The PDK used here is ASAP7 with modified .lib files: the timing, capacitance and power values were changed, while the .lef, .gds and wire RC files are unchanged. All results below are for the modified .lib, and differ from what the original PDK gives.

**src/rtl/rv_isa_pkg.sv**
```systemverilog
// Shared RV32I encoding constants for the instruction loader and the core's decoders.
// Holds opcodes, funct fields, ALUControl codes, descriptor class codes and loader state.
package rv_isa_pkg;

  localparam logic [6:0] OP_R   = 7'b0110011;
  localparam logic [6:0] OP_I   = 7'b0010011;
  localparam logic [6:0] OP_LW  = 7'b0000011;
  localparam logic [6:0] OP_SW  = 7'b0100011;
  localparam logic [6:0] OP_BEQ = 7'b1100011;

  localparam logic [2:0] ALU_ADD = 3'b000;
  localparam logic [2:0] ALU_SUB = 3'b001;
  localparam logic [2:0] ALU_AND = 3'b010;
  localparam logic [2:0] ALU_OR  = 3'b011;
  localparam logic [2:0] ALU_SLT = 3'b101;

  localparam logic [2:0] CLS_R   = 3'b000;
  localparam logic [2:0] CLS_I   = 3'b001;
  localparam logic [2:0] CLS_LW  = 3'b010;
  localparam logic [2:0] CLS_SW  = 3'b011;
  localparam logic [2:0] CLS_BEQ = 3'b100;

  localparam logic [2:0] F3_ADD = 3'b000;
  localparam logic [2:0] F3_SLT = 3'b010;
  localparam logic [2:0] F3_OR  = 3'b110;
  localparam logic [2:0] F3_AND = 3'b111;
  localparam logic [2:0] F3_LSW = 3'b010;
  localparam logic [2:0] F3_BEQ = 3'b000;

  localparam logic [6:0] F7_BASE = 7'b0000000;
  localparam logic [6:0] F7_SUB  = 7'b0100000;

  typedef enum logic [1:0] {
    StIdle,
    StLoad,
    StDone
  } loader_state_e;

  // Maps an ALUControl code to funct3; valid is low for undefined codes.
  function automatic logic [3:0] alu_funct3(input logic [2:0] alu);
    logic [3:0] res;
    unique case (alu)
      ALU_ADD, ALU_SUB: res = {1'b1, F3_ADD};
      ALU_AND:          res = {1'b1, F3_AND};
      ALU_OR:           res = {1'b1, F3_OR};
      ALU_SLT:          res = {1'b1, F3_SLT};
      default:          res = 4'b0000;
    endcase
    return res;
  endfunction

endpackage

```
**src/rtl/instr_field_packer.sv**
```systemverilog
// Combinational packer: turns one decoded descriptor into an RV32I word.
// Flags descriptors the core's decoder could not round-trip as illegal.
module instr_field_packer
  import rv_isa_pkg::*;
(
  input  logic [2:0]  cls_i,
  input  logic [2:0]  alu_i,
  input  logic [4:0]  rd_i,
  input  logic [4:0]  rs1_i,
  input  logic [4:0]  rs2_i,
  input  logic [12:0] imm_i,
  output logic [31:0] word_o,
  output logic        illegal_o
);

  logic [3:0] f3_info;
  logic       alu_ok;
  logic [2:0] f3;

  assign f3_info = alu_funct3(alu_i);
  assign alu_ok  = f3_info[3];
  assign f3      = f3_info[2:0];

  always_comb begin
    word_o    = '0;
    illegal_o = 1'b0;
    case (cls_i)
      CLS_R: begin
        if (!alu_ok) begin
          illegal_o = 1'b1;
        end else begin
          word_o = {(alu_i == ALU_SUB) ? F7_SUB : F7_BASE, rs2_i, rs1_i, f3, rd_i, OP_R};
        end
      end
      CLS_I: begin
        // No subi in RV32I; negative immediates cover that case.
        if (!alu_ok || alu_i == ALU_SUB) begin
          illegal_o = 1'b1;
        end else begin
          word_o = {imm_i[11:0], rs1_i, f3, rd_i, OP_I};
        end
      end
      CLS_LW: word_o = {imm_i[11:0], rs1_i, F3_LSW, rd_i, OP_LW};
      CLS_SW: word_o = {imm_i[11:5], rs2_i, rs1_i, F3_LSW, imm_i[4:0], OP_SW};
      CLS_BEQ: begin
        word_o = {imm_i[12], imm_i[10:5], rs2_i, rs1_i, F3_BEQ, imm_i[4:1], imm_i[11], OP_BEQ};
      end
      default: illegal_o = 1'b1;
    endcase
  end

endmodule

```
**src/rtl/instr_encoder_loader.sv**
```systemverilog
// Program loader: accepts descriptor beats, encodes them and writes consecutive words
// to instruction memory one cycle after acceptance.
module instr_encoder_loader
  import rv_isa_pkg::*;
#(
  parameter int unsigned DEPTH = 64,
  parameter int unsigned AW    = 32
) (
  input  logic                       clk,
  input  logic                       rst,
  input  logic                       start,
  input  logic [AW-1:0]              base_addr,
  input  logic                       in_valid,
  output logic                       in_ready,
  input  logic [2:0]                 in_cls,
  input  logic [2:0]                 in_alu,
  input  logic [4:0]                 in_rd,
  input  logic [4:0]                 in_rs1,
  input  logic [4:0]                 in_rs2,
  input  logic [12:0]                in_imm,
  input  logic                       in_last,
  output logic                       imem_we,
  output logic [AW-1:0]              imem_addr,
  output logic [31:0]                imem_wdata,
  output logic                       busy,
  output logic                       done,
  output logic [$clog2(DEPTH):0]     count,
  output logic                       err
);

  localparam int unsigned CW = $clog2(DEPTH) + 1;

  loader_state_e state_q, state_d;
  logic [AW-1:0] addr_q, addr_d;
  logic [CW-1:0] count_q, count_d;
  logic          err_q, err_d;
  logic          last_seen_q, last_seen_d;
  logic          we_q, we_d;
  logic [AW-1:0] waddr_q, waddr_d;
  logic [31:0]   wdata_q, wdata_d;

  logic [31:0]   pk_word;
  logic          pk_illegal;
  logic          full;
  logic          accept;

  instr_field_packer u_packer (
    .cls_i     (in_cls),
    .alu_i     (in_alu),
    .rd_i      (in_rd),
    .rs1_i     (in_rs1),
    .rs2_i     (in_rs2),
    .imm_i     (in_imm),
    .word_o    (pk_word),
    .illegal_o (pk_illegal)
  );

  assign full     = (count_q == CW'(DEPTH));
  assign in_ready = (state_q == StLoad) & ~last_seen_q & ~full;
  assign accept   = in_valid & in_ready;

  always_comb begin
    state_d     = state_q;
    addr_d      = addr_q;
    count_d     = count_q;
    err_d       = err_q;
    last_seen_d = last_seen_q;
    we_d        = 1'b0;
    waddr_d     = waddr_q;
    wdata_d     = wdata_q;
    unique case (state_q)
      StIdle: begin
        if (start) begin
          state_d     = StLoad;
          addr_d      = base_addr & ~AW'(3);
          count_d     = '0;
          err_d       = 1'b0;
          last_seen_d = 1'b0;
        end
      end
      StLoad: begin
        // The last beat's write lands this cycle, so DONE follows it.
        if (last_seen_q) state_d = StDone;
        if (full) err_d = 1'b1;
        if (accept) begin
          if (in_last) last_seen_d = 1'b1;
          if (pk_illegal) begin
            err_d = 1'b1;
          end else begin
            we_d    = 1'b1;
            waddr_d = addr_q;
            wdata_d = pk_word;
            addr_d  = addr_q + AW'(4);
            count_d = count_q + CW'(1);
          end
        end
      end
      StDone: state_d = StIdle;
      default: state_d = StIdle;
    endcase
  end

  always_ff @(posedge clk or negedge rst) begin
    if (!rst) begin
      state_q     <= StIdle;
      addr_q      <= '0;
      count_q     <= '0;
      err_q       <= 1'b0;
      last_seen_q <= 1'b0;
      we_q        <= 1'b0;
      waddr_q     <= '0;
      wdata_q     <= '0;
    end else begin
      state_q     <= state_d;
      addr_q      <= addr_d;
      count_q     <= count_d;
      err_q       <= err_d;
      last_seen_q <= last_seen_d;
      we_q        <= we_d;
      waddr_q     <= waddr_d;
      wdata_q     <= wdata_d;
    end
  end

  assign imem_we    = we_q;
  assign imem_addr  = waddr_q;
  assign imem_wdata = wdata_q;
  assign busy       = (state_q != StIdle);
  assign done       = (state_q == StDone);
  assign count      = count_q;
  assign err        = err_q;

endmodule

```
**config.mk**
```make
export PLATFORM = asap7
export DESIGN_NAME = instr_encoder_loader
export DESIGN_NICKNAME = d
export VERILOG_FILES = /design/src/rtl/rv_isa_pkg.sv /design/src/rtl/instr_field_packer.sv /design/src/rtl/instr_encoder_loader.sv
export SDC_FILE = /design/constraint.sdc
export NUM_CORES = 1
export LEC_CHECK = 0
export ABC_AREA = 1
export BUFFER_PORTS_ARGS = -buffer_cell BUFx3_ASAP7_75t_R
export CAP_MARGIN = 30
export CORE_UTILIZATION = 51
export CORNER = TC
export CTS_BUF_LIST = BUFx8_ASAP7_75t_R
export DETAILED_ROUTE_END_ITERATION = 7
export GPL_TIMING_DRIVEN = 1
export MAX_ROUTING_LAYER = M5
export PLACE_DENSITY = 0.75
export SKIP_LAST_GASP = 1
export SLEW_MARGIN = 10
export SYNTH_ARGS = -nofsm -noshare
export SYNTH_HDL_FRONTEND = slang
export SYNTH_SLANG_ARGS = --single-unit
export TC_NLDM_LIB_FILES = /design/modified/asap7sc7p5t_AO_RVT_TT_nldm_211120.lib /design/modified/asap7sc7p5t_INVBUF_RVT_TT_nldm_220122.lib /design/modified/asap7sc7p5t_OA_RVT_TT_nldm_211120.lib /design/modified/asap7sc7p5t_SIMPLE_RVT_TT_nldm_211120.lib /design/modified/asap7sc7p5t_SEQ_RVT_TT_nldm_220123.lib
```
**constraint.sdc**
```tcl
# times in ps, capacitances in fF
create_clock -name clk -period 270 [get_ports clk]
set_input_delay 54 -clock clk [delete_from_list [all_inputs] [get_ports clk]]
set_output_delay 54 -clock clk [all_outputs]
set_load 5 [all_outputs]
```
**asap7_excerpts/config.mk**
```make
# From asap7/config.mk (excerpt)
# A value set with ?= is a default, which the design's own settings replace.
export DONT_USE_CELLS          = *x1p*_ASAP7* *xp*_ASAP7*
export DONT_USE_CELLS          += SDF* ICG*
export PLACE_DENSITY ?= 0.60
export MIN_ROUTING_LAYER       ?= M2
export MIN_CLK_ROUTING_LAYER   ?= M4
export MAX_ROUTING_LAYER       ?= M7
```
**asap7_excerpts/tech.lef**
```lef
# From asap7/lef/asap7_tech_1x_201209.lef (excerpt)
LAYER M2
  TYPE ROUTING ;
  DIRECTION HORIZONTAL ;
  WIDTH 0.018 ;
  PITCH 0.045 0.036 ;
END M2
LAYER M3
  TYPE ROUTING ;
  DIRECTION VERTICAL ;
  PITCH 0.036 ;
  WIDTH 0.018 ;
END M3
LAYER M4
  TYPE ROUTING ;
  DIRECTION HORIZONTAL ;
  PITCH 0.048 ;
  WIDTH 0.024 ;
END M4
LAYER M5
  TYPE ROUTING ;
  DIRECTION VERTICAL ;
  PITCH 0.048 ;
  WIDTH 0.024 ;
END M5
LAYER M6
  TYPE ROUTING ;
  DIRECTION HORIZONTAL ;
  PITCH 0.064 ;
  WIDTH 0.032 ;
END M6
LAYER M7
  TYPE ROUTING ;
  DIRECTION VERTICAL ;
  PITCH 0.064 ;
  WIDTH 0.032 ;
  TYPE ROUTING ;
  DIRECTION VERTICAL ;
END M7
# From asap7/lef/asap7sc7p5t_28_R_1x_220121a.lef (excerpt)
SITE asap7sc7p5t
  CLASS CORE ;
  SIZE 0.054 BY 0.270 ;
END asap7sc7p5t
```
**asap7_excerpts/setRC.tcl**
```tcl
# From asap7/setRC.tcl (excerpt)
# Resistance in kohm and capacitance in fF, per um of wire. Final timing uses extracted values instead.
set_layer_rc -layer M2 -resistance 4.62311E-02 -capacitance 1.84542E-01
set_layer_rc -layer M3 -resistance 3.63251E-02 -capacitance 1.53955E-01
set_layer_rc -layer M4 -resistance 2.03083E-02 -capacitance 1.89434E-01
set_layer_rc -layer M5 -resistance 1.93005E-02 -capacitance 1.71593E-01
set_layer_rc -layer M6 -resistance 1.18619E-02 -capacitance 1.76146E-01
set_layer_rc -layer M7 -resistance 1.25311E-02 -capacitance 1.47030E-01
set_wire_rc -signal -resistance 3.23151E-02 -capacitance 1.73323E-01
set_wire_rc -clock -resistance 5.13971E-02 -capacitance 1.44549E-01
```
**asap7_excerpts/modified/cells.lib**
```liberty
/* modified .lib (not the original values) */
/* Excerpt of the modified library that the flow read. Cells: for some kinds of gate, the type with
   the most total area after synthesis of run 1. Some cells of the worst setup path after layout of
   run 1 are included. Some of that path's arcs have their delay table, with only the index points
   near the path's slews and loads. Where several tables fit an arc's edges, the slowest sets its
   delay; tables that set no delay on this path are left out. The other tables are samples, cut to
   their first index points. All files have the units and conditions of the first. Other cells,
   attributes and tables are omitted. */
/* /design/modified/asap7sc7p5t_AO_RVT_TT_nldm_211120.lib (modified) */
library (asap7sc7p5t_AO_RVT_TT_nldm_211120) {
  delay_model : table_lookup;
  capacitive_load_unit (1,ff);
  leakage_power_unit : "1pW";
  time_unit : "1ps";
  voltage_unit : "1V";
  nom_voltage : 0.7;
  lu_table_template (delay_template_7x7_x1) {
    variable_1 : input_net_transition;
    variable_2 : total_output_net_capacitance;
  }
  cell (AO21x1_ASAP7_75t_R) {
    area : 0.08748;
    leakage_power () {
      value : 110.413;
    }
    pin (Y) {
      direction : output;
      function : "(A1 * A2) + (B)";
      timing () {
        related_pin : "B";
        timing_sense : positive_unate;
        timing_type : combinational;
        when : "(!A1 * A2)";
        cell_rise (delay_template_7x7_x1) {
          index_1 ("10, 20");
          index_2 ("0.72, 1.44");
          values ( \
            "16.7558, 20.0937", \
            "19.9616, 23.3097" \
          );
        }
      }
    }
    pin (A1) {
      direction : input;
      capacitance : 0.567145;
    }
    pin (A2) {
      direction : input;
      capacitance : 0.58142;
    }
    pin (B) {
      direction : input;
      capacitance : 0.582152;
    }
  }
}
/* /design/modified/asap7sc7p5t_INVBUF_RVT_TT_nldm_220122.lib (modified) */
library (asap7sc7p5t_INVBUF_RVT_TT_nldm_211120) {
  lu_table_template (delay_template_7x7_x1) {
    variable_1 : input_net_transition;
    variable_2 : total_output_net_capacitance;
  }
  cell (BUFx12f_ASAP7_75t_R) {
    area : 0.26244;
    leakage_power () {
      value : 1473.38;
    }
    pin (Y) {
      direction : output;
      function : "A";
    }
    pin (A) {
      direction : input;
      capacitance : 2.64745;
    }
  }
  cell (BUFx6f_ASAP7_75t_R) {
    area : 0.1458;
    pin (Y) {
      direction : output;
      function : "A";
      timing () {
        related_pin : "A";
        timing_sense : positive_unate;
        timing_type : combinational;
        cell_fall (delay_template_7x7_x1) {
          index_1 ("10, 20, 40");
          index_2 ("11.52, 23.04");
          values ( \
            "21.0962, 27.0783", \
            "24.2496, 30.2175", \
            "29.8159, 35.8327" \
          );
        }
      }
    }
    pin (A) {
      direction : input;
      capacitance : 1.35924;
    }
  }
  cell (INVx1_ASAP7_75t_R) {
    area : 0.04374;
    leakage_power () {
      value : 89.0163;
    }
    pin (Y) {
      direction : output;
      function : "!A";
    }
    pin (A) {
      direction : input;
      capacitance : 0.51454;
    }
  }
  cell (INVx2_ASAP7_75t_R) {
    area : 0.05832;
    pin (Y) {
      direction : output;
      function : "!A";
      timing () {
        related_pin : "A";
        timing_sense : negative_unate;
        timing_type : combinational;
        cell_rise (delay_template_7x7_x1) {
          index_1 ("20, 40");
          index_2 ("1.44, 2.88");
          values ( \
            "10.6279, 14.2264", \
            "14.2741, 19.2802" \
          );
        }
      }
    }
    pin (A) {
      direction : input;
      capacitance : 0.990032;
    }
  }
}
/* /design/modified/asap7sc7p5t_OA_RVT_TT_nldm_211120.lib (modified) */
library (asap7sc7p5t_OA_RVT_TT_nldm_211120) {
  lu_table_template (delay_template_7x7_x1) {
    variable_1 : input_net_transition;
    variable_2 : total_output_net_capacitance;
  }
  cell (OAI21x1_ASAP7_75t_R) {
    area : 0.11664;
    leakage_power () {
      value : 224.136;
    }
    pin (Y) {
      direction : output;
      function : "(!A1 * !A2) + (!B)";
      timing () {
        related_pin : "B";
        timing_sense : negative_unate;
        timing_type : combinational;
        when : "(!A1 * A2)";
        cell_fall (delay_template_7x7_x1) {
          index_1 ("20, 40");
          index_2 ("1.44, 2.88, 5.76");
          values ( \
            "14.406, 18.5981, 26.463", \
            "18.6658, 24.06, 33.0091" \
          );
        }
      }
    }
    pin (A1) {
      direction : input;
      capacitance : 0.978912;
    }
    pin (A2) {
      direction : input;
      capacitance : 0.838197;
    }
    pin (B) {
      direction : input;
      capacitance : 1.10061;
    }
  }
}
/* /design/modified/asap7sc7p5t_SIMPLE_RVT_TT_nldm_211120.lib (modified) */
library (asap7sc7p5t_SIMPLE_RVT_TT_nldm_211120) {
  lu_table_template (delay_template_7x7_x1) {
    variable_1 : input_net_transition;
    variable_2 : total_output_net_capacitance;
  }
  power_lut_template (power_template_7x7_x1) {
    variable_1 : input_transition_time;
    variable_2 : total_output_net_capacitance;
  }
  cell (AND2x2_ASAP7_75t_R) {
    area : 0.08748;
    leakage_power () {
      value : 244.151;
    }
    pin (Y) {
      direction : output;
      function : "(A * B)";
      timing () {
        related_pin : "A";
        timing_sense : positive_unate;
        timing_type : combinational;
        cell_rise (delay_template_7x7_x1) {
          index_1 ("5, 10");
          index_2 ("1.44, 2.88, 5.76");
          values ( \
            "26.6854, 31.6061, 40.1555", \
            "28.3488, 33.2547, 41.837" \
          );
        }
      }
    }
    pin (A) {
      direction : input;
      capacitance : 0.439827;
    }
    pin (B) {
      direction : input;
      capacitance : 0.478953;
    }
  }
  cell (NAND2x1_ASAP7_75t_R) {
    area : 0.08748;
    leakage_power () {
      value : 156.013;
    }
    pin (Y) {
      direction : output;
      function : "(!A) + (!B)";
      internal_power () {
        related_pin : "B";
        rise_power (power_template_7x7_x1) {
          index_1 ("5, 10, 20");
          index_2 ("0.72, 1.44, 2.88");
          values ( \
            "0.188078, 0.19556, 0.201619", \
            "0.180679, 0.186541, 0.193321", \
            "0.173359, 0.177819, 0.184575" \
          );
        }
      }
    }
    pin (A) {
      direction : input;
      capacitance : 0.990183;
    }
    pin (B) {
      direction : input;
      capacitance : 0.990331;
    }
  }
  cell (NAND2x2_ASAP7_75t_R) {
    area : 0.1458;
    pin (Y) {
      direction : output;
      function : "(!A) + (!B)";
      timing () {
        related_pin : "A";
        timing_sense : negative_unate;
        timing_type : combinational;
        cell_rise (delay_template_7x7_x1) {
          index_1 ("10, 20");
          index_2 ("1.44, 2.88, 5.76");
          values ( \
            "13.5617, 16.9457, 23.6057", \
            "17.6801, 21.1197, 27.7256" \
          );
        }
      }
    }
    pin (A) {
      direction : input;
      capacitance : 1.92205;
    }
    pin (B) {
      direction : input;
      capacitance : 2.03952;
    }
  }
  cell (NOR2x1_ASAP7_75t_R) {
    area : 0.08748;
    leakage_power () {
      value : 118.17;
    }
    pin (Y) {
      direction : output;
      function : "(!A * !B)";
      internal_power () {
        related_pin : "B";
        rise_power (power_template_7x7_x1) {
          index_1 ("5, 10");
          index_2 ("0.72, 1.44");
          values ( \
            "0.239485, 0.244179", \
            "0.231893, 0.239114" \
          );
        }
      }
    }
    pin (A) {
      direction : input;
      capacitance : 0.89121;
    }
    pin (B) {
      direction : input;
      capacitance : 0.90529;
    }
  }
  cell (NOR2x2_ASAP7_75t_R) {
    area : 0.1458;
    pin (Y) {
      direction : output;
      function : "(!A * !B)";
      timing () {
        related_pin : "A";
        timing_sense : negative_unate;
        timing_type : combinational;
        cell_fall (delay_template_7x7_x1) {
          index_1 ("10, 20");
          index_2 ("1.44, 2.88, 5.76");
          values ( \
            "9.61188, 11.8734, 16.3063", \
            "12.4996, 15.1119, 19.5642" \
          );
        }
      }
    }
    pin (A) {
      direction : input;
      capacitance : 1.7184;
    }
    pin (B) {
      direction : input;
      capacitance : 1.82524;
    }
  }
  cell (OR2x2_ASAP7_75t_R) {
    area : 0.08748;
    leakage_power () {
      value : 204.253;
    }
    pin (Y) {
      direction : output;
      function : "(A) + (B)";
      timing () {
        related_pin : "A";
        timing_sense : positive_unate;
        timing_type : combinational;
        cell_rise (delay_template_7x7_x1) {
          index_1 ("5, 10, 20");
          index_2 ("1.44, 2.88");
          values ( \
            "24.1102, 28.5065", \
            "26.4091, 30.8262", \
            "30.7972, 35.1573" \
          );
        }
      }
    }
    pin (A) {
      direction : input;
      capacitance : 0.491515;
    }
    pin (B) {
      direction : input;
      capacitance : 0.505141;
    }
  }
  cell (TIEHIx1_ASAP7_75t_R) {
    area : 0.04374;
    leakage_power () {
      value : 1.23633;
    }
    pin (H) {
      direction : output;
      function : "1";
    }
  }
  cell (XOR2x2_ASAP7_75t_R) {
    area : 0.16038;
    leakage_power () {
      value : 392.444;
    }
    pin (Y) {
      direction : output;
      function : "(A * !B) + (!A * B)";
      timing () {
        related_pin : "A";
        timing_sense : positive_unate;
        timing_type : combinational;
        when : "!B";
        cell_rise (delay_template_7x7_x1) {
          index_1 ("5, 10");
          index_2 ("1.44, 2.88");
          values ( \
            "19.7097, 23.0524", \
            "20.7419, 24.0823" \
          );
        }
      }
    }
    pin (A) {
      direction : input;
      capacitance : 0.819545;
    }
    pin (B) {
      direction : input;
      capacitance : 0.865108;
    }
  }
}
/* /design/modified/asap7sc7p5t_SEQ_RVT_TT_nldm_220123.lib (modified) */
library (asap7sc7p5t_SEQ_RVT_TT_nldm_220123) {
  lu_table_template (delay_template_7x7) {
    variable_1 : input_net_transition;
    variable_2 : total_output_net_capacitance;
  }
  power_lut_template (passive_power_template_7x1) {
    variable_1 : input_transition_time;
  }
  cell (DFFASRHQNx1_ASAP7_75t_R) {
    area : 0.37908;
    leakage_power () {
      value : 357.808;
    }
    pin (QN) {
      direction : output;
      function : "IQN";
      timing () {
        related_pin : "CLK";
        timing_sense : non_unate;
        timing_type : rising_edge;
        cell_fall (delay_template_7x7) {
          index_1 ("5, 10, 20, 40");
          index_2 ("1.44, 2.88");
          values ( \
            "54.645, 63.1831", \
            "56.2664, 64.8087", \
            "59.4239, 67.9678", \
            "64.749, 73.2955" \
          );
        }
      }
    }
    pin (CLK) {
      direction : input;
      capacitance : 0.495302;
      internal_power () {
        when : "(!D * !RESETN * !SETN * !QN)";
        rise_power (passive_power_template_7x1) {
          index_1 ("5, 10, 20");
          values ( \
            "0.339108, 0.335417, 0.32922" \
          );
        }
      }
    }
    pin (D) {
      direction : input;
      capacitance : 0.600997;
    }
    pin (RESETN) {
      direction : input;
      capacitance : 0.791575;
    }
    pin (SETN) {
      direction : input;
      capacitance : 1.15501;
    }
    ff (IQN,IQNN) {
      clear : "!SETN";
      clocked_on : "CLK";
      next_state : "!D";
      preset : "!RESETN";
    }
  }
}
```
Results with the modified .lib:
## Word-level counts from Yosys, hierarchy flattened

Index checks and enable logic that the tools add are counted.

- Logic and storage cells: 76
- Output and inout port bits: 76
- Flip-flop bits (word level): 108
- Input bits: 71

- Reductions and logical operators: 14
- $add $sub $neg: 2
- Muxes and demuxes: 30
- Bitwise operators: 6
- Equality and inequality tests: 16

Operators by type and width:

| kind | number |
|---|---|
| $mux W32 | 5 |
| $pmux W32 S5 | 1 |
| $pmux W32 S2 | 1 |
| $add A32 B3 Y32 const B | 1 |
| $mux W7 | 3 |
| $pmux W4 S4 | 1 |
| $pmux W7 S2 | 1 |
| $eq A3 B2 Y1 const B | 4 |
| $mux W1 | 11 |
| $ne A2 B2 Y1 const B | 5 |
| $reduce_and A4 Y1 | 2 |
| $add A7 B1 Y7 const B | 1 |
| $eq A7 B7 Y1 const B | 1 |
| $eq A3 B1 Y1 const B | 2 |
| $eq A3 B3 Y1 const B | 2 |
| $logic_not A3 Y1 | 2 |
| $mux W6 | 1 |
| $mux W2 | 2 |
| $pmux W1 S2 | 2 |
| $pmux W2 S2 | 1 |
| $reduce_and A2 Y1 | 2 |
| $reduce_bool A2 Y1 | 2 |
| $and A1 B1 Y1 | 3 |
| $not A1 Y1 | 3 |
| 9 further kinds | 9 |

## Depth between registers and ports, before layout

Gate-level depths: netlist of run 1.

- Word-level depth: 10
- Gate-level depth with buffers: 13

## By module

Synthesis of run 1 repeated with hierarchy kept, for this count alone.

- Cells, all modules: 842
- Area, all modules: 103.882 sq um

Modules (own cells, without submodules):

| module | sequential area each (sq um) | instances | area each (sq um) | cells an instance |
|---|---|---|---|---|
| instr_encoder_loader | 39.424 | 1 | 94.449 | 738 |
| instr_field_packer | 0.000 | 1 | 9.433 | 104 |

## Worst setup path after synthesis of run 1

Ideal clock, no wire load.

- Path type: register to register
- Start: reg count_q[0], in the netlist count[0]
- End: reg count_q[1], in the netlist count[1]
- Path slack: -17.5 ps
- Period minus slack after synthesis: 287.5 ps
- Data required time: 246.6 ps
- Setup time: 23.4 ps
- Cell stages (with the launch flop): 12
- Arrival time: 264.1 ps
- Path buffers: 2
- Path through: DFFASRHQNx1 > INVx3 > NOR2x1 > NAND2x1 > OAI21x1 > NOR2x1 > INVx1 > OAI21x1 > BUFx10 > BUFx12f > NOR2x1 > AOI21x1

- Word-level cells in the longest chain between the ends: 6

RTL lines:

| what | RTL line | RTL |
|---|---|---|
| start, declared | instr_encoder_loader.sv:35 | `logic [CW-1:0] count_q, count_d;` |
| start signal, assigned | instr_encoder_loader.sv:116 | `count_q <= count_d;` |
| branches (longest 6 deep; another with $add A7 B1 Y7) | - |  |

Parallel ways; which one is timed is not known. The select of a mux whose other input is x is not followed.
A chain may end at the register's enable or synchronous reset.

## Worst setup path in the final report of run 1

- Start: reg count_q[1], in the netlist count[1]
- End: reg waddr_q[15], in the netlist imem_addr[15]

- Word-level cells in the longest chain between the ends: 5

RTL lines:

| what | RTL line | RTL |
|---|---|---|
| $eq A7 B7 Y1 | instr_encoder_loader.sv:58 | `assign full = (count_q == CW'(DEPTH));` |
| $not A1 Y1 | instr_encoder_loader.sv:59 | `assign in_ready = (state_q == StLoad) & ~last_seen_q & ~full;` |
| $and A1 B1 Y1 | instr_encoder_loader.sv:59 |  |
| $and A1 B1 Y1 | instr_encoder_loader.sv:60 | `assign accept = in_valid & in_ready;` |
| $reduce_and A3 Y1 (no source line) | - |  |
| end signal, assigned | instr_encoder_loader.sv:120 | `waddr_q <= waddr_d;` |
| end, declared | instr_encoder_loader.sv:39 | `logic [AW-1:0] waddr_q, waddr_d;` |

No other way between the ends.

## The excerpt's cells in the synthesized netlist of run 1

Cells by type:

| cell type | number | area of all instances (sq um) |
|---|---|---|
| DFFASRHQNx1 | 101 | 38.287 |
| NOR2x1 | 134 | 11.722 |
| NAND2x1 | 93 | 8.136 |
| OAI21x1 | 68 | 7.932 |
| INVx1 | 137 | 5.992 |
| AO21x1 | 40 | 3.499 |
| XOR2x2 | 12 | 1.925 |
| BUFx12f | 5 | 1.312 |
| NAND2x2 | 6 | 0.875 |
| AND2x2 | 7 | 0.612 |
| NOR2x2 | 3 | 0.437 |
| BUFx6f | 2 | 0.292 |
| OR2x2 | 3 | 0.262 |
| INVx2 | 4 | 0.233 |
| TIEHIx1 | 1 | 0.044 |
| other types (20) | 120 | 13.909 |
| total | 736 | 95.470 |

## Worst setup path after layout of run 1, arc by arc

With extracted wires. A load is pins plus wire; the timer also models wire resistance, so a delay can differ from the table's value at that load.

- Path type: register to register
- Clock arrival at the launching flip-flop: 50.2 ps

Arcs:

| cell type | arc | edges | input wire delay (ps) | input transition (ps) | fanout | output load (fF) | arc delay (ps) |
|---|---|---|---|---|---|---|---|
| DFFASRHQNx1 | CLK -> QN | rise -> fall | 0.0 | 17.7 | 2 | 2.33 | 63.8 |
| INVx2 | A -> Y | fall -> rise | 0.4 | 33.0 | 2 | 2.45 | 16.1 |
| NOR2x2 | A -> Y | rise -> fall | 0.2 | 18.6 | 2 | 3.16 | 15.0 |
| NAND2x2 | A -> Y | fall -> rise | 0.5 | 16.4 | 2 | 1.71 | 16.8 |
| OAI21x1 | A2 -> Y | rise -> fall | 0.1 | 17.6 | 2 | 2.30 | 14.9 |
| NOR2x2 | A -> Y | fall -> rise | 0.1 | 21.9 | 4 | 4.22 | 17.9 |
| OAI21x1 | B -> Y | rise -> fall | 0.5 | 22.5 | 3 | 3.14 | 20.0 |
| BUFx6f | A -> Y | fall -> fall | 0.1 | 27.1 | 8 | 13.07 | 24.6 |
| BUFx6f | A -> Y | fall -> fall | 5.2 | 25.3 | 16 | 13.28 | 25.0 |
| NOR2x1 | B -> Y | fall -> rise | 3.4 | 22.2 | 1 | 0.64 | 11.3 |
| AO21x1 | B -> Y | rise -> rise | 0.0 | 12.8 | 1 | 0.75 | 17.8 |

- Arrival time: 304.0 ps
- Data required time: 302.7 ps
- Path slack: -1.3 ps

Results with the modified .lib:
==> results of run 1 <==
[per-stage QoR]
stage	util [%]	area (um^2)
after floorplan	-	101
after global placement	65.5	120
after detailed placement	65.5	120
after CTS	67.9	125
after global routing	69.0	127
final	69.0	127
[cell families after synthesis]
logic type / Yosys count / synth area share, %
compound gates: 174 / 20.2
xor+xnor: 18 / 3.02
buf+inv: 176 / 10.9
flops: 101 / 40.1
other cells: 2 / 0.0916
simple gates: 265 / 25.8
[synthesized netlist by cell type (2+ instances only)]
master / number
NOR3x1: 7
AND2x2: 7
INVx1: 137
BUFx3: 2
OR2x2: 3
BUFx6f: 2
AOI21x1: 25
AND3x1: 4
OAI22x1: 8
OA21x2: 26
NAND2x1: 93
XNOR2x2: 6
AO21x1: 40
BUFx12f: 5
BUFx2: 15
AOI22x1: 5
INVx2: 4
NAND2x2: 6
BUFx4f: 6
XOR2x2: 12
DFFASRHQNx1: 101
NAND3x1: 5
OAI21x1: 68
OR3x1: 2
INVx3: 2
NOR2x1: 134
NOR2x2: 3
[cell type report]
type	instances	area [um^2]	area share (%)
inverters	145	6.75	5.33
well taps	100	2.92	2.30
flip-flops and latches	101	38.3	30.2
multi-input cells	457	47.7	37.6
clock inverters	7	0.816	0.644
tie cells	105	4.59	3.62
clock buffers	9	1.57	1.24
repair buffers	250	24.0	18.9
repair inverters	1	0.146	0.115
[worst paths after layout]
path,end,slack [ps],cells after the start
worst max register to register,imem_addr[15],-1,10
worst max-delay path,imem_addr[15],-1,10
max in group asynchronous,addr_q[25],171,2
worst min register to register,imem_wdata[27],51,1
worst min-delay path,imem_addr[8],8,1
min in group clk,imem_wdata[26],15,3
[repair_timing]
| item | in CTS | in global routing |
|---|---|---|
| pin swaps | 4 | 11 |
| cloned | 5 | 1 |
| setup buffers | 9 | 12 |
| resized for setup | 19 | 11 |
| endpoints found under the setup margin | 30 | 65 |
[metal layers]
metal  share of wire, %  routed length (um)  track usage [%]
M2                   39                 759             23.3
M3                   48                 952             19.4
M4                  8.1                 159             2.32
M5                  5.1                 100             3.65
M6                    0                   0                -
M7                    0                   0                -
[registers in the layout, summed over array words and instances, names as in the netlist]
register and cells:
imem_addr 30, state_q 2, err 1, addr_q 30, imem_wdata 29, imem_we 1
count 7, last_seen_q 1
[where the power goes]
group          internal [mW]  switching [mW]
clock network          0.134           0.168
registers              0.865           0.125
logic                  0.867            1.01
[worst register-to-register path: cells and delay by family, from the launching register on]
| kind | cells | stage delay, ps |
|---|---|---|
| buf+inv | 3 | 72 |
| simple gates | 4 | 65 |
| flops | 1 | 64 |
| compound gates | 3 | 53 |
==> results.yml, run 1 <==
place:
  dpl.hpwl_um: 1520
  portBuffers: 140
  dp_cells: 1132
  gp_congestion: 0.603
  pre_cts_ws_ps: -23.3
yosys:
  synth-seq-cells: 101
  yosysTopAreaCellShare_pct: 40.1
  synthArstFlopShare_pct: 100
  ys_top_cells_by_area: "DFFASRHQNx1 40%, NOR2x1 12%, NAND2x1 8.5%"
  synth_cells: 736
  ys_warn_count: 1
  syn-cell-area_um2: 95.5
  synth_top_cell_by_area: "DFFASRHQNx1"
  synth_cell_type_count: 35
  yosysSeqAreaShare_pct: 40.1
  ys.flop_type: "DFFASRHQNx1"
  avgSynthCellArea_um2: 0.130
die:
  die-area_um2: 246
  die_h_um: 15.7
  row_count: 50
  start_util_pct: 52.0
  io_pins: 147
  coreArea_um2: 184
  die_width_um: 15.7
clocking:
  cts_tree: "built"
  worstSkewPairLatency_ps: 51
  clk_pin_slew_worst_paths_ps: 19
  htreeDepth: 3
  hold_buffers: 0
  clock-root-buffer: "BUFx8"
  cts_buffer_depth: 2
  cts_buffers: 9
  cts.sinks: 101
drt:
  via_per_inst: 6.02
  drt_first_pass_iters: 3
  wirelength_um: 1970
  drt-initial-drc-count: 92
  vias: 7071
  drtAntennaViolNets: 0
  drc: 0
  post_drt_wl_per_cell_um: 1.68
layout:
  area_delta_synth_final_pct: 32.7
  fillers: 1038
  final_cell_mix: "225 x BUFx3, 134 x INVx1, 121 x NOR2x1"
  final_nets: 1141
  antenna_cells: 0
  final_common_cell: "BUFx3"
  layout-drive-gt1-share_pct: 33.3
  stdcell_count: 1175
timing:
  max_slew_margin_pct: 58.8
  hold_violations: 0
  rsz0062_at_grt: "yes"
  finalMaxSlewViolations: 0
  hold_ws_ps: 8.20
  fin_worst_skew_ps: 3.99
  period_needed_ps: 271
  post-route-period-util_pct: 100
  worstMarginPinSlew_ps: 132
  clock.fmax_mhz: 3690
  tns_ps: -1.41
  fin_ws_ps: -1.30
  setup-violations-final: 2
critical_path:
  cp_slowest_stage_delay_ps: 64
  path_delay_family: "buffers and inverters"
  path_buf_inv: 3
  worstPathArrival_ps: 304
  criticalPathCategory: "reg2reg"
  cp.required_ps: 303
  critPathSlowestCell: "DFFASRHQNx1"
  crit_chain: "INVx2 -> NOR2x2 -> NAND2x2 -> OAI21x1 -> NOR2x2 -> OAI21x1 -> BUFx6f -> BUFx6f -> NOR2x1 -> AO21x1"
  cp_max_fo: 16
  worstSetupEndpointType: "flip-flop"
  crit_start: "count[1]"
  startpoint_type: "flip-flop"
  r2r-start: "count[1]"
global_routing:
  grt_pass1_vias: 6556
  overflow: 0
  grt_max_degree: 48
  grt_pass1_wl_um: 3160
  grt_use_total_pct: 12.9
worst_hold_path:
  hold_path_class: "in2async"
power:
  ir_drop_mv: 7.47
  finalPower_mw: 3.17
  powerDensity_mw_per_mm2: 25000
  power.leakage_nw: 155
outcome:
  violations: "setup timing"
  status: "complete, but fails checks"
run:
  drv_cap: 0
Power figures use the tool's default switching activity.
==> inputs of run 2 (changes only) <==
ABC_AREA = unset   (was 1)
PLACE_DENSITY = 0.76   (was 0.75)
Results with the modified .lib:
==> run 2 against run 1 <==
The flow still finishes with violations (setup timing). Wire length rose by 7.2%. Critical path type unchanged. Clock-buffer cell count unchanged. Largest power group unchanged. Core utilization grew 8.4 points. Sequential share of layout area up 2.6 points. Synthesized cell count shrank 24%. Clock skew shrank 0.18 ps. Via count shrank 1.4%. Cell count shrank 14%.
==> results.yml, run 2 <==
timing:
  fin_worst_skew_ps: 3.81
  tns_ps: -5960
  worstMarginPinSlew_ps: 111
  finalMaxSlewViolations: 0
  rsz0062_at_grt: "yes"
  post-route-period-util_pct: 131
  period_needed_ps: 353
  clock.fmax_mhz: 2840
  max_slew_margin_pct: 65.2
  setup-violations-final: 99
  hold_violations: 0
  fin_ws_ps: -82.5
yosys:
  ys_top_cells_by_area: "DFFASRHQNx1 48%, OA21x2 8.6%, AO21x1 5.5%"
  yosysTopAreaCellShare_pct: 48.2
  synth-seq-cells: 101
  synth_cell_type_count: 31
  netlist_top_cells_count: "101 x DFFASRHQNx1, 87 x INVx1, 67 x OA21x2"
  syn-cell-area_um2: 79.4
  avgSynthCellArea_um2: 0.142
  yosysMostFrequentCell: "DFFASRHQNx1"
  ys_warn_count: 1
  synth_top_cell_by_area: "DFFASRHQNx1"
  yosysSeqAreaShare_pct: 48.2
  synth_cells: 559
  ys.flop_type: "DFFASRHQNx1"
  synthArstFlopShare_pct: 100
power:
  powerDensity_mw_per_mm2: 28400
  power.leakage_nw: 162
  ir_drop_mv: 7.81
die:
  start_util_pct: 52.6
  coreArea_um2: 151
  die_width_um: 14.5
  die_h_um: 14.5
  row_count: 45
  io_pins: 147
  die-area_um2: 210
drt:
  drt-initial-drc-count: 121
  drtAntennaViolNets: 0
  drc: 0
  vias: 6971
  via_per_inst: 6.94
  drt_first_pass_iters: 4
  post_drt_wl_per_cell_um: 2.10
  wirelength_um: 2110
global_routing:
  grt_use_total_pct: 15.8
  grt_max_degree: 42
  grt_pass1_wl_um: 3270
  grt_pass1_vias: 6616
  overflow: 0
worst_hold_path:
  hold_path_class: "in2async"
layout:
  final_common_cell: "BUFx3"
  final_util_pct: 77.4
  final_cell_mix: "225 x BUFx3, 101 x DFFASRHQNx1, 101 x TIEHIx1"
  antenna_cells: 0
  fillers: 719
  final_nets: 983
  layout-drive-gt1-share_pct: 47.5
  area_delta_synth_final_pct: 47.1
critical_path:
  path_buf_inv: 0
  path_delay_family: "simple AND/OR/NAND/NOR gates"
  crit_chain: "OR5x1 -> OR4x1 -> OR2x2 -> OR3x1 -> AO21x1 -> AOI22x1"
  critPathSlowestCell: "OR5x1"
  cp.required_ps: 303
  cp_max_fo: 7
  cp_slowest_stage_delay_ps: 80
  worstSetupEndpointType: "flip-flop"
  worstPathArrival_ps: 386
  criticalPathCategory: "reg2reg"
  startpoint_type: "flip-flop"
clocking:
  cts_buffer_depth: 2
  cts.sinks: 101
  clock-root-buffer: "BUFx8"
  clk_pin_slew_worst_paths_ps: 18
  cts_buffers: 9
  worstSkewPairLatency_ps: 50
  htreeDepth: 3
  cts_tree: "built"
place:
  dpl.hpwl_um: 1430
  gp_congestion: 0.629
  portBuffers: 140
run:
  drv_cap: 0
outcome:
  violations: "setup timing"
  status: "complete, but fails checks"
run 2: per-stage QoR:
step,hold WS [ps],instance area (um^2),total power [mW],setup slack (ps),cells
after CTS,13.5,115,3.26,-83.6,997
final,10.9,117,3.32,-82.5,1005
after global routing,12.7,117,3.40,-90.4,1005
after floorplan,34.1,85.5,2.28,-108,662
after global placement,52.3,106,2.75,-87.0,952
after detailed placement,51.9,106,2.77,-92.8,952
run 2: final cells by class:
class | count | area (um^2) | share of cell area, %
Clock inverter | 5 | 0.423 | 0.362
Tie cell | 105 | 4.59 | 3.93
Tap cell | 90 | 2.62 | 2.25
Multi-Input combinational cell | 333 | 36.7 | 31.4
Inverter | 87 | 3.86 | 3.31
Timing Repair inverter | 1 | 0.0875 | 0.0749
Timing Repair Buffer | 274 | 28.6 | 24.5
Sequential cell | 101 | 38.3 | 32.8
Clock buffer | 9 | 1.57 | 1.35
run 2: report_power, final:
group,internal [mW],leakage [nW],switching (mW)
registers,0.920,22.4,0.0865
logic,1.04,134,0.979
clock network,0.130,4.71,0.160
total,2.09,162,1.22
run 2: logic make-up after synthesis:
logic type | synth area share, %
buffers and inverters | 8.12
flip-flops | 48.2
other | 0.110
AO/OA/AOI/OAI | 28.1
AND/OR/NAND/NOR | 15.4
run 2: layer usage:
metal  vias up  global-route usage [%]  wire (um)
M6           0                       -          0
M4         117                    2.17        239
M7           -                       -          0
M2        3756                    27.1        693
M3         578                    25.5       1070
M5           0                    4.38        107
M1        2520                       -          -
run 2: worst register-to-register path, stage by stage (launching register included):
cell and delay (ps):
DFFASRHQNx1 59, OR5x1 80, OR4x1 66, OR2x2 47
OR3x1 42, AO21x1 26, AOI22x1 16
run 2: timing repair:
item,4_1_cts,5_1_grt
cloned,16,3
endpoints found under the setup margin,98,98
pin swaps,38,22
hold buffers,0,0
gates resized for setup,97,23
setup buffers,15,9
run 2: final timing paths:
check,cells after the start,startpoint,end,slack [ps]
min in group clk,2,in_imm[6],imem_wdata[26],21
min,1,rst,imem_addr[3],11
max in group asynchronous,2,rst,addr_q[8],157
max reg2reg,6,addr_q[6],addr_q[29],-83
max,6,addr_q[6],addr_q[29],-83
min reg2reg,1,imem_wdata[5],imem_wdata[5],53
==> inputs of run 3 (changes only) <==
CORE_ASPECT_RATIO = 1.2   (was unset)
Results with the modified .lib:
==> run 3 against run 2 <==
The run still ends with setup timing unresolved. Fmax down 4.0%. Hold slack better by 8.8 ps. Clock skew up 0.64 ps. Global-route usage down 0.16 points. Critical path type unchanged.
==> results.yml, run 3 (synthesis results as in run 2) <==
power:
  swShare_pct: 37.0
  powerDensity_mw_per_mm2: 28100
  pwr-share-clk_pct: 8.9
  seq_power_share_pct: 31.0
  power.internal_mw: 2.04
  p_sw_mw: 1.20
  ir_drop_mv: 7.95
  power.leakage_nw: 154
  combinationalPowerShare_pct: 60.1
timing:
  max_slew_margin_pct: 58.8
  finalMaxSlewViolations: 0
  post-route-period-util_pct: 136
  setup-violations-final: 99
  worstMarginPinSlew_ps: 132
  clock.fmax_mhz: 2720
  hold_ws_ps: 19.7
  fin_worst_skew_ps: 4.45
  fin_ws_ps: -97.2
  period_needed_ps: 367
  rsz0062_at_grt: "yes"
  hold_violations: 0
clocking:
  clk_pin_slew_worst_paths_ps: 18
  worstSkewPairLatency_ps: 51
  cts_buffer_depth: 2
  cts.sinks: 101
  clock-root-buffer: "BUFx8"
  hold_buffers: 0
  htreeDepth: 3
  cts_buffers: 9
  cts_tree: "built"
critical_path:
  worstPathArrival_ps: 398
  worstSetupEndpointType: "flip-flop"
  criticalPathCategory: "reg2reg"
  cp.required_ps: 300
  cp_max_fo: 5
  startpoint_type: "flip-flop"
drt:
  drt-initial-drc-count: 186
  vias: 6763
  wirelength_um: 2030
  post_drt_wl_per_cell_um: 2.01
  via_per_inst: 6.70
  wl_m3_um: 1040
  wl_m4_um: 211
  drc: 0
  drt-m2-wl_um: 676
  drt_first_pass_iters: 4
  drtAntennaViolNets: 0
layout:
  layout-drive-gt1-share_pct: 47.5
  final_nets: 976
  stdcell_count: 1010
  fillers: 740
  antenna_cells: 0
  stdcell_area_um2: 115
  final_common_cell: "BUFx3"
  final_cell_mix: "225 x BUFx3, 101 x DFFASRHQNx1, 101 x TIEHIx1"
  area_delta_synth_final_pct: 45.3
place:
  gp_congestion: 0.612
  dpl.hpwl_um: 1460
  portBuffers: 140
  place_area_um2: 106
  dp_cells: 960
global_routing:
  grt_pass1_vias: 6663
  overflow: 0
  grt_max_degree: 42
  grt_pass1_wl_um: 3210
  grt_use_total_pct: 15.7
outcome:
  violations: "setup timing"
  status: "complete, but fails checks"
die:
  die_h_um: 15.7
  start_util_pct: 51.9
  die_width_um: 13.4
  die-area_um2: 210
  row_count: 50
  io_pins: 147
  coreArea_um2: 153
run:
  drv_cap: 0
worst_hold_path:
  hold_path_class: "in2async"
run 3: cell types whose count changed in the layout (fill, tap and decap cells not counted), sizes merged:
cell,delta
BUF,-7
INV,+2
run 3: worst paths after layout:
path                           startpoint              to  slack [ps]  cells after the start
max in group asynchronous             rst      addr_q[19]         166                      2
setup / recovery                addr_q[9]      addr_q[28]         -97                      6
setup reg to reg                addr_q[9]      addr_q[28]         -97                      6
hold reg to reg            imem_wdata[14]  imem_wdata[14]          54                      1
hold / removal                        rst    imem_addr[7]          20                      1
min in group clk                in_imm[8]  imem_wdata[28]          22                      2
run 3: repair_timing:
action	4_1_cts	5_1_grt
resized for setup	76	27
setup buffers	16	14
pin swaps	47	20
endpoints found under the setup margin	98	99
gates cloned	13	0
run 3: final cells by class:
| class | instances | area [um^2] | share of cell area [%] |
|---|---|---|---|
| Inverter | 87 | 3.88 | 3.36 |
| Clock inverter | 7 | 0.481 | 0.417 |
| Multi-Input combinational cell | 333 | 36.8 | 31.9 |
| Tap cell | 100 | 2.92 | 2.53 |
| Clock buffer | 9 | 1.57 | 1.36 |
| Tie cell | 105 | 4.59 | 3.98 |
| Timing Repair inverter | 1 | 0.0583 | 0.0505 |
| Timing Repair Buffer | 267 | 26.8 | 23.2 |
| Sequential cell | 101 | 38.3 | 33.2 |
run 3: power by group through the flow:
stage / clock network [mW] / logic, mW / registers [mW]
floorplan: 0 / 1.23 / 1.05
global placement: 0 / 1.73 / 1.01
detailed placement: 0 / 1.74 / 1.02
CTS: 0.292 / 1.92 / 1.01
global route: 0.305 / 2.02 / 1.02
finish: 0.290 / 1.95 / 1.00
run 3: per-stage QoR:
step | utilization (%) | TNS, ps | total power, mW | worst slack [ps]
finish | 75.4 | -4689 | 3.24 | -97.2
global route | 75.4 | -5413 | 3.34 | -106
CTS | 74.7 | -4424 | 3.22 | -94.4
detailed placement | 69.0 | -3976 | 2.76 | -95.8
global placement | 69.0 | -3870 | 2.74 | -91.2
floorplan | - | -4861 | 2.28 | -108
run 3: critical path, cell delays in order, from the launching register on:
cell	delay, ps
DFFASRHQNx1	60
OR5x1	84
OR4x1	68
OR2x2	46
OA21x2	26
OR3x1	42
AOI22x1	21
run 3: per-layer routing:
metal	part of all wire, %	vias to the layer above	global-route usage [%]
M1	-	2508	-
M2	33	3694	25.4
M3	51	469	26.0
M4	10	92	3.26
M5	4.8	0	3.75
M6	0	0	-
M7	0	-	-
